`src/rtl/queue_2bit_writer.sv`:
```
// Producer side of the 2-bit symbol queue: collects symbols into a local buffer,
// hands the whole buffer to the queue with a one-cycle ld strobe, then waits for it to drain.
// IDX_W must satisfy 2**IDX_W > DEPTH so that a full count is representable.
module queue_2bit_writer #(
    parameter int DEPTH = 256,
    parameter int IDX_W = 9
) (
    input  logic                 clk,
    input  logic                 rst,
    input  logic                 in_valid,
    input  logic [1:0]           in_data,
    output logic                 in_ready,
    input  logic                 flush,
    input  logic                 drain_done,
    output logic                 ld,
    output logic [2*DEPTH-1:0]   ld_data,
    output logic [IDX_W-1:0]     rear_index,
    output logic                 full,
    output logic                 busy
);

    localparam logic [1:0] ST_FILL    = 2'd0;
    localparam logic [1:0] ST_HANDOFF = 2'd1;
    localparam logic [1:0] ST_WAIT    = 2'd2;

    localparam logic [IDX_W-1:0] DEPTH_C = IDX_W'(DEPTH);

    logic [1:0]         state_q, state_d;
    logic               guard_q, guard_d;
    logic [IDX_W-1:0]   count_q, count_d;
    logic [2*DEPTH-1:0] buf_q, buf_d;

    logic               accept;
    logic [IDX_W-1:0]   post_count;

    // Every handshake-facing output decodes registered state only, never in_valid or flush.
    assign in_ready   = (state_q == ST_FILL) && (count_q < DEPTH_C);
    assign ld         = (state_q == ST_HANDOFF);
    assign busy       = (state_q != ST_FILL);
    assign full       = (count_q == DEPTH_C);
    assign rear_index = count_q;
    assign ld_data    = buf_q;

    assign accept     = in_valid && in_ready;
    assign post_count = count_q + IDX_W'(accept);

    always_comb begin
        // NOTE: every variable gets a default before the case so no path can infer a latch.
        state_d = state_q;
        guard_d = guard_q;
        count_d = count_q;
        buf_d   = buf_q;

        case (state_q)
            ST_FILL: begin
                if (accept) begin
                    for (int i = 0; i < DEPTH; i++) begin
                        if (count_q == IDX_W'(i)) begin
                            buf_d[2*i +: 2] = in_data;
                        end
                    end
                    count_d = post_count;
                end
                // A flush in the same cycle as an accept carries that symbol along.
                if ((accept && (post_count == DEPTH_C)) ||
                    (flush && (post_count != '0))) begin
                    state_d = ST_HANDOFF;
                end
            end

            ST_HANDOFF: begin
                state_d = ST_WAIT;
                guard_d = 1'b1;
            end

            ST_WAIT: begin
                // The queue only latches the new rear index during the first wait cycle,
                // so its finish flag is stale until then.
                if (guard_q) begin
                    guard_d = 1'b0;
                end else if (drain_done) begin
                    state_d = ST_FILL;
                    count_d = '0;
                    buf_d   = '0;
                end
            end

            default: begin
                state_d = ST_FILL;
                guard_d = 1'b0;
                count_d = '0;
                buf_d   = '0;
            end
        endcase
    end

    always_ff @(posedge clk) begin
        if (!rst) begin
            state_q <= ST_FILL;
            guard_q <= 1'b0;
            count_q <= '0;
            // NOTE: the buffer is reset too, because unwritten entries must read as zero.
            buf_q   <= '0;
        end else begin
            // NOTE: non-blocking updates so all state advances together at the edge.
            state_q <= state_d;
            guard_q <= guard_d;
            count_q <= count_d;
            buf_q   <= buf_d;
        end
    end

endmodule

```
`config.mk`:
```
export PLATFORM = ihp-sg13g2
export DESIGN_NAME = queue_2bit_writer
export DESIGN_NICKNAME = d
export VERILOG_FILES = /design/src/rtl/queue_2bit_writer.sv
export SDC_FILE = /design/constraint.sdc
export NUM_CORES = 1
export LEC_CHECK = 0
export BUFFER_PORTS_ARGS = -buffer_cell sg13g2_buf_4
export CORE_MARGIN = 20
export CORE_UTILIZATION = 61
export CTS_CLUSTER_DIAMETER = 60
export DETAILED_ROUTE_END_ITERATION = 8
export PLACE_DENSITY = 0.88
export SYNTH_ARGS = -nofsm -noshare
export SYNTH_HDL_FRONTEND = slang
export SYNTH_SLANG_ARGS = --single-unit
```
`constraint.sdc`:
```
create_clock -name clk -period 3.81 [get_ports clk]
set_clock_uncertainty 0.05 [all_clocks]
set_input_delay 0.762 -clock clk [delete_from_list [all_inputs] [get_ports clk]]
set_output_delay 0.762 -clock clk [all_outputs]
set_load 0.005 [all_outputs]
```
==> reports/qor.csv, run 1 <==
metric,value,unit
multiplexer area fraction after synthesis,15.1,%
number of cells on the worst hold path,2,
Synth Warn #,1,
Critical Path RT,3.96,ns
CP max FO,8,
total global routing overflow,0,
Crit path arrival time,2.53,ns
FF+latch area,0.0257,sq mm
RSZ-0062 raised after global routing,no,
top-area cell type share of the netlist area,53.4,%
CP max stage cell,o21ai_1,
multi-input logic area,0.0180,sq mm
Syn Inst Count,2305,
"area leader, netlist",dfrbpq_1,
"CTS clk-pin slew, worst paths",0.02,ns
failing checks,max-fanout violations,
drt pass-1 iters,5,
sequential share of the synthesized area,53.4,%
Top delay family on crit path,buffers and inverters,
post-synthesis compound-gate area fraction,2.66,%
Layout area overhead,28.2,%
max incr delay on CP,0.51,ns
Mean Syn Cell Area,20.9,sq um
fin util,79.7,%
CTS tree,done,
clock buffer depth,3,
fin. max-slew vios,0,
# DRC,0,
"most used cell, CP",buf_1,
vias per cell,5.79,
total of fill cells in the finished design,2726,
sum of routed wire length over all layers,123000,um
Yosys cell types,28,
Die ar.,0.103,sq mm
critical path type,in2reg,
latest clock arrival within the worst-skew pair,0.33,ns
PortBufs,531,
Simple-Gate Fraction of Synth Area,19.8,%
Worst slew margin,72.1,%
"count leader, synth",dfrbpq_1,
share of cells above drive strength 1,25.4,%
Setup-failing EPs final,0,
Die Ht,321,um
pwr/cell area,216,mW/mm^2
Final #Nets,3501,
TNS Setup,0,ns
Horiz. Die Dim,321,um
post-cts resize count,0,
TAP cells,0,
R2R depth,7,
placeable core area,0.0774,sq mm
final hold violation count,0,
Area after DPL,0.0571,sq mm
Post-Syn Area,0.0481,sq mm
initial antenna violation count,0,
crit path cell chain,buf_4 > nor2b_2 > nor2_2 > o21ai_1 > buf_1 > buf_1 > nand2_2 > mux2_1,
CP Capture Type,flip-flop,
CTS root buf,buf_16,
Crit. path cell count,8,
pre-CTS WS,1.20,ns
outcome,"finished, violations left",
prevailing post-synth register cell,dfrbpq_1,
maximum vdd drop,4300,uV
P_leak,1560,nW
Setup WS post-layout,1.42,ns
Routed Antenna Nets,0,
Ant. Diodes,0,
crit share post-route,62.7,%
critical path startpoint category,input pin,
largest net degree at the start of global routing,17,
HP Class,reg2reg,
Num CTS Buffers,85,
routed vias,20400,
WHS,0.249,ns
Final min period,2.39,ns
number of global-route vias before repair,20600,
Synth area leaders,"dfrbpq_1 (53%), mux2_1 (15%), and2_1 (8.8%)",
CTS Hold Buffers Added,0,
gr usage total,15.2,%
buffers and inverters on the worst path,3,
worst slew pin tran,0.700,ns
xor and xnor area share after synthesis,0,%
"FF+latch count, synth",524,
Starting Density,62.2,%
post-DP HPWL,96500,um
Ports,532,
initial DRC count,1361,
main combinational cell family by area after synthesis,simple AND/OR/NAND/NOR gates,
GP Congestion,0.609,
f_max,419,MHz
Final Cell Area,0.0616,sq mm
Routed wire per std cell,34.9,um
most common library cells after synthesis,"dfrbpq_1 (524), and2_1 (464), mux2_1 (399)",
clock tree sinks,524,
first-pass GRT wire length,175000,um
setup bufs post-CTS,0,
Site Rows,73,
max-fanout violation count,1,
htree depth,4,
Max-Cap Viols,0,
==> worst reg2reg max path, delay by kind of cell, from the launching register on <==
kind	cells	stage delay, ns
flip-flops	1	0.25
buffers and inverters	2	0.66
AO/OA/AOI/OAI	1	0.49
AND/OR/NAND/NOR	3	0.41
multiplexers	1	0.18
==> cells by family (layout without fill, tap and decap cells) <==
logic type / count (synthesis) / in the layout
AOI/OAI and AO/OA: 140 / 140
DFF: 524 / 524
and+or+nand+nor: 1028 / 1028
muxes: 399 / 399
buffers and inverters: 213 / 900
other: 1 / 524
==> placed cells by master (no fill, tap or decap), types with 54 or more instances in the layout <==
| cell type | count |
|---|---|
| buf_16 | 97 |
| dfrbpq_1 | 524 |
| nand2_2 | 190 |
| buf_1 | 248 |
| nor2_2 | 54 |
| tiehi | 524 |
| o21ai_1 | 127 |
| nand2_1 | 148 |
| and2_1 | 464 |
| mux2_1 | 399 |
| buf_4 | 531 |
| nand3_1 | 124 |
==> where the power goes <==
group	total [mW]	switching, mW	internal (mW)
combinational	0.366	0.297	0.0679
sequential	7.47	0.00578	7.46
clock	5.50	1.78	3.72
total	13.3	2.08	11.3
==> layer usage <==
metal / part of all wire (%) / GRT usage (%) / vias up / wire length (um)
Metal1: - / - / 9897 / -
Metal2: 51 / 37.4 / 9665 / 62000
Metal3: 45 / 24.3 / 788 / 55600
Metal4: 4.0 / 0.279 / 18 / 4900
Metal5: 0.13 / 0 / - / 158
==> registers in the layout, summed over array words and instances (netlist names) <==
register	flops
rear_index	9
ld_data	512
guard_q	1
state_q	2
==> final cells by class <==
class                           count  area share, %
Timing Repair Buffer              788           15.6
Multi-Input combinational cell   1567           29.2
Clock buffer                       98           7.18
Clock inverter                     10          0.109
Tie cell                          524           6.17
Sequential cell                   524           41.7
Inverter                            4         0.0353
==> path summary, 6_finish.rpt <==
path	start	end	slack [ns]
max	drain_done	ld_data[173]$_SDFFE_PN0P_	1.42
max reg2reg	rear_index[4]$_SDFFE_PN0P_	ld_data[173]$_SDFFE_PN0P_	1.64
min	ld_data[108]$_SDFFE_PN0P_	ld_data[108]$_SDFFE_PN0P_	0.25
min reg2reg	ld_data[108]$_SDFFE_PN0P_	ld_data[108]$_SDFFE_PN0P_	0.25
==> metrics by stage <==
stage	cells	total power [mW]
after floorplan	2828	7.90
after global placement	3407	7.86
after detailed placement	3407	7.86
after CTS	3515	13.3
after global routing	3515	13.5
final	3515	13.3
Power figures use the tool's default switching activity.
==> run 2, diff against run 1 <==
CORE_UTILIZATION = 56   (was 61)
PLACE_DENSITY = 0.82   (was 0.88)
clock period = 2.28 ns   (was 3.81 ns; I/O delays follow)
==> reports/qor.csv, run 2 (synthesis results as in run 1) <==
metric,value,unit,change
outcome,"finished, violations left",,
failing checks,max-fanout violations,,
post-DP HPWL,98000,um,+1.6%
placeable core area,0.0841,sq mm,+8.7%
Final Cell Area,0.0623,sq mm,+1.1%
vias per cell,5.62,,-2.9%
Area after DPL,0.0577,sq mm,+0.94%
max reg flops,512,,unchanged
drt pass-1 iters,5,,unchanged
RSZ-0062 raised after global routing,no,,
Crit path arrival time,1.57,ns,-0.96 ns
PortBufs,531,,unchanged
total global routing overflow,0,,unchanged
clock tree sinks,524,,unchanged
Final #Nets,3544,,+1.2%
clock buffer depth,3,,unchanged
initial DRC count,1134,,-17%
Final min period,2.07,ns,
initial antenna violation count,0,,unchanged
# DRC,0,,unchanged
Horiz. Die Dim,333,um,+3.8%
TNS Setup,0,ns,unchanged
crit share post-route,90.9,%,
max-fanout violation count,1,,unchanged
setup bufs post-CTS,0,,unchanged
latest clock arrival within the worst-skew pair,0.32,ns,about the same
gr usage total,13.9,%,-1.3 points
CTS tree,done,,
Power Total,22.5,mW,+69%
routed vias,20000,,-1.6%
Setup WS post-layout,0.207,ns,-1.22 ns
maximum vdd drop,13400,uV,+210%
CP Capture Type,primary output,,
Layout area overhead,29.5,%,
sum of routed wire length over all layers,122000,um,-0.66%
most frequent cells in the layout,"buf_4 (537), dfrbpq_1 (524), tiehi (524)",,
first-pass GRT wire length,175000,um,-0.12%
pwr/cell area,361,mW/mm^2,+67%
CP max FO,8,,unchanged
Critical Path RT,1.77,ns,-2.19 ns
Routed wire per std cell,34.2,um,-2.0%
final hold violation count,0,,unchanged
largest net degree at the start of global routing,17,,unchanged
Die ar.,0.111,sq mm,+7.8%
Site Rows,76,,+4.1%
Max-Cap Viols,0,,unchanged
f_max,482,MHz,
CTS root buf,buf_16,,
Starting Density,57.2,%,-5.0 points
HP Class,reg2reg,,
number of global-route vias before repair,20700,,+0.17%
worst slew pin tran,0.537,ns,-0.163 ns
critical path startpoint category,flip-flop,,
"CTS clk-pin slew, worst paths",0.02,ns,about the same
Die Ht,333,um,+3.8%
pre-CTS WS,0.213,ns,-0.989 ns
post-cts resize count,0,,unchanged
Ports,532,,unchanged
Worst slew margin,78.6,%,+6.5 points
CTS Hold Buffers Added,0,,unchanged
WHS,0.247,ns,-0.00175 ns
critical path type,reg2out,,
TAP cells,0,,unchanged
Setup-failing EPs final,0,,unchanged
share of cells above drive strength 1,26.3,%,+0.89 points
Ant. Diodes,0,,unchanged
Routed Antenna Nets,0,,unchanged
GP Congestion,0.611,,+0.34%
Num CTS Buffers,88,,+3.5%
htree depth,4,,unchanged
fin. max-slew vios,0,,unchanged
"most common cell after layout, fill and taps aside",buf_4,,
P_leak,1930,nW,+24%
run 2: report_power, final:
part | internal (mW) | switching [mW]
clock | 6.35 | 3.00
combinational | 0.159 | 0.506
sequential | 12.5 | 0.00973
total | 19.0 | 3.51
run 2: metal layers:
metal	wire (um)	track usage, %
Metal4	3820	0.529
Metal3	57200	23.3
Metal2	60800	32.8
Metal5	18	0
run 2: final timing paths:
path | depth (start not counted) | slack (ns) | from | end
setup / recovery | 5 | 0.21 | rear_index[7]$_SDFFE_PN0P_ | full
hold / removal | 2 | 0.25 | ld_data[152]$_SDFFE_PN0P_ | ld_data[152]$_SDFFE_PN0P_
setup reg to reg | 8 | 0.37 | rear_index[5]$_SDFFE_PN0P_ | ld_data[283]$_SDFFE_PN0P_
hold reg to reg | 2 | 0.25 | ld_data[152]$_SDFFE_PN0P_ | ld_data[152]$_SDFFE_PN0P_
run 2: area by class of cell:
class | instances | area [sq um]
flip-flops and latches | 524 | 25700
clock inverters | 14 | 88.9
repair buffers | 828 | 10200
inverters | 4 | 21.8
multi-input cells | 1567 | 18000
tie cells | 524 | 3800
clock buffers | 102 | 4520
fillers | 3365 | 21800
run 2: through the flow:
step	utilization (%)	cells
after floorplan	-	2828
after global placement	68.6	3447
after detailed placement	68.6	3447
after CTS	74.0	3563
after global routing	74.0	3563
final	74.0	3563
run 2: worst max-delay path, stage by stage (launching register included):
cell and delay (ns):
dfrbpq_1 0.26, or2_1 0.21, buf_1 0.20, nor2_2 0.24, and3_1 0.22, buf_4 0.11
==> run 3, diff against run 2 <==
CORE_ASPECT_RATIO = 0.7   (was default)
PLACE_DENSITY = 0.91   (was 0.82)
==> reports/qor.csv, run 3 (synthesis results as in run 1) <==
metric,value,unit,change
P_leak,2000,nW,+3.5%
WHS,0.252,ns,+0.00426 ns
placeable core area,0.0847,sq mm,+0.64%
Max-Cap Viols,0,,unchanged
clock share of power,41.4,%,-0.2 points
Final #Nets,3535,,-0.25%
failing checks,max-fanout violations,,
Die Ht,285,um,-14%
HP Class,reg2reg,,
Ant. Diodes,0,,unchanged
worst r2r src,rear_index[4]$_SDFFE_PN0P_,,
CP max stage cell,dfrbpq_1,,
f_max,505,MHz,+4.6%
initial DRC count,1479,,+30%
routed vias,20800,,+3.6%
Layout area overhead,29.2,%,
vias per cell,5.86,,+4.1%
fin. max-slew vios,0,,unchanged
Crit path arrival time,1.48,ns,-0.09 ns
fin util,73.4,%,-0.64 points
TAP cells,0,,unchanged
Setup WS post-layout,0.299,ns,+0.0915 ns
CTS tree,done,,
TNS Setup,0,ns,unchanged
r2r endpoint,ld_data[295]$_SDFFE_PN0P_,,
Die ar.,0.111,sq mm,+0.34%
sum of routed wire length over all layers,126000,um,+3.3%
number of cells on the worst hold path,2,,unchanged
most frequent cells in the layout,"buf_4 (535), dfrbpq_1 (524), tiehi (524)",,
CTS Hold Buffers Added,0,,unchanged
critical path startpoint category,flip-flop,,
R2R depth,9,,+1
htree depth,4,,unchanged
largest net degree at the start of global routing,17,,unchanged
first-pass GRT wire length,179000,um,+2.4%
Ports,532,,unchanged
post-cts resize count,0,,unchanged
Worst slew margin,77.0,%,-1.6 points
total of fill cells in the finished design,3262,,-3.1%
crit path cell chain,or2_1 > buf_1 > nor2_2 > and3_1 > buf_4,,
sw power,3.52,mW,+0.17%
final hold violation count,0,,unchanged
latest clock arrival within the worst-skew pair,0.32,ns,about the same
CP Capture Type,primary output,,
# DRC,0,,unchanged
"CTS clk-pin slew, worst paths",0.02,ns,about the same
gr usage total,14.2,%,+0.30 points
drt pass-1 iters,4,,-1
Num CTS Buffers,84,,-4.5%
setup bufs post-CTS,0,,unchanged
maximum vdd drop,15800,uV,+18%
"most common cell after layout, fill and taps aside",buf_4,,
CP max FO,8,,unchanged
share of cells above drive strength 1,26.4,%,+0.056 points
outcome,"finished, violations left",,
initial antenna violation count,0,,unchanged
CTS root buf,buf_16,,
Final min period,1.98,ns,-0.0915 ns
PortBufs,531,,unchanged
number of global-route vias before repair,20900,,+1.0%
clock buffer depth,3,,unchanged
max reg flops,512,,unchanged
Starting Density,56.8,%,-0.36 points
sequential share of power,55.7,%,+0.2 points
RSZ-0062 raised after global routing,no,,
Setup-failing EPs final,0,,unchanged
max-fanout violation count,1,,unchanged
max incr delay on CP,0.25,ns,about the same
Routed Antenna Nets,0,,unchanged
critical path type,reg2out,,
CP Launch Point,rear_index[6]$_SDFFE_PN0P_,,
Critical Path RT,1.77,ns,about the same
GP Congestion,0.554,,-9.3%
worst slew pin tran,0.577,ns,+0.0402 ns
total global routing overflow,0,,unchanged
hold_sp,ld_data[295]$_SDFFE_PN0P_,,
post-DP HPWL,100000,um,+2.0%
pre-CTS WS,0.189,ns,-0.0238 ns
pwr/cell area,361,mW/mm^2,-0.19%
crit share post-route,86.9,%,-4.0 points
Int Pwr,18.9,mW,-0.52%
"reg-to-reg slack, setup",0.31,ns,-0.06 ns
Routed wire per std cell,35.5,um,+3.9%
WHS Endpoint,ld_data[295]$_SDFFE_PN0P_,,
Site Rows,64,,-16%
Horiz. Die Dim,390,um,+17%
clock tree sinks,524,,unchanged
Switching Share,15.7,%,+0.092 points
combinational power share,2.9,%,about the same
[run 3: cell count changes in the layout (fill, tap and decap cells not counted), sizes merged]
cell  previous run  this run
buf            930       922
inv             18         7
[run 3: critical path: cells and delay by family (launching register included)]
| family | cells | cell delay (ns) |
|---|---|---|
| AND/OR/NAND/NOR | 3 | 0.62 |
| buffers and inverters | 2 | 0.29 |
| flip-flops | 1 | 0.25 |
[run 3: per-layer routing]
metal	global-route usage [%]	up-vias	part of all wire (%)	wire length, um
Metal5	0.0515	-	0.11	140
Metal4	0.720	6	4.7	5940
Metal3	21.4	727	42	52700
Metal2	36.4	10100	53	67200
Metal1	-	9971	-	-
[run 3: power by group through the flow]
stage                     logic [mW]  clock network (mW)  registers, mW
final                          0.656                9.27           12.5
after floorplan                0.617                   0           12.6
after detailed placement       0.604                   0           12.6
after global routing           0.713                9.58           12.5
after CTS                      0.613                9.23           12.5
after global placement         0.588                   0           12.6
[run 3: final cells by class]
cell class,count,area (sq um),area share (%)
sequential,524,25700,41.3
multi-input combinational,1567,18000,29.0
timing repair buffer,823,10100,16.3
clock buffer,99,4470,7.19
tie,524,3800,6.12
inverter,4,21.8,0.0350
clock inverter,3,18.1,0.0292
[run 3: worst max path at each step]
stage                                      endpoint  cells past startpoint
after floorplan           ld_data[288]$_SDFFE_PN0P_                      9
after global placement    ld_data[294]$_SDFFE_PN0P_                      9
after detailed placement  ld_data[294]$_SDFFE_PN0P_                      9
after CTS                                      full                      5
after global routing      ld_data[319]$_SDFFE_PN0P_                      9
final                                          full                      5
[run 3: through the flow]
step           instances  total power [mW]  cell area, sq um
2_1_floorplan       2828              13.2             51900
3_3_place_gp        3442              13.2             57700
3_5_place_dp        3442              13.2             57700
4_1_cts             3544              22.3             62100
5_1_grt             3544              22.8             62100
6_report            3544              22.4             62100
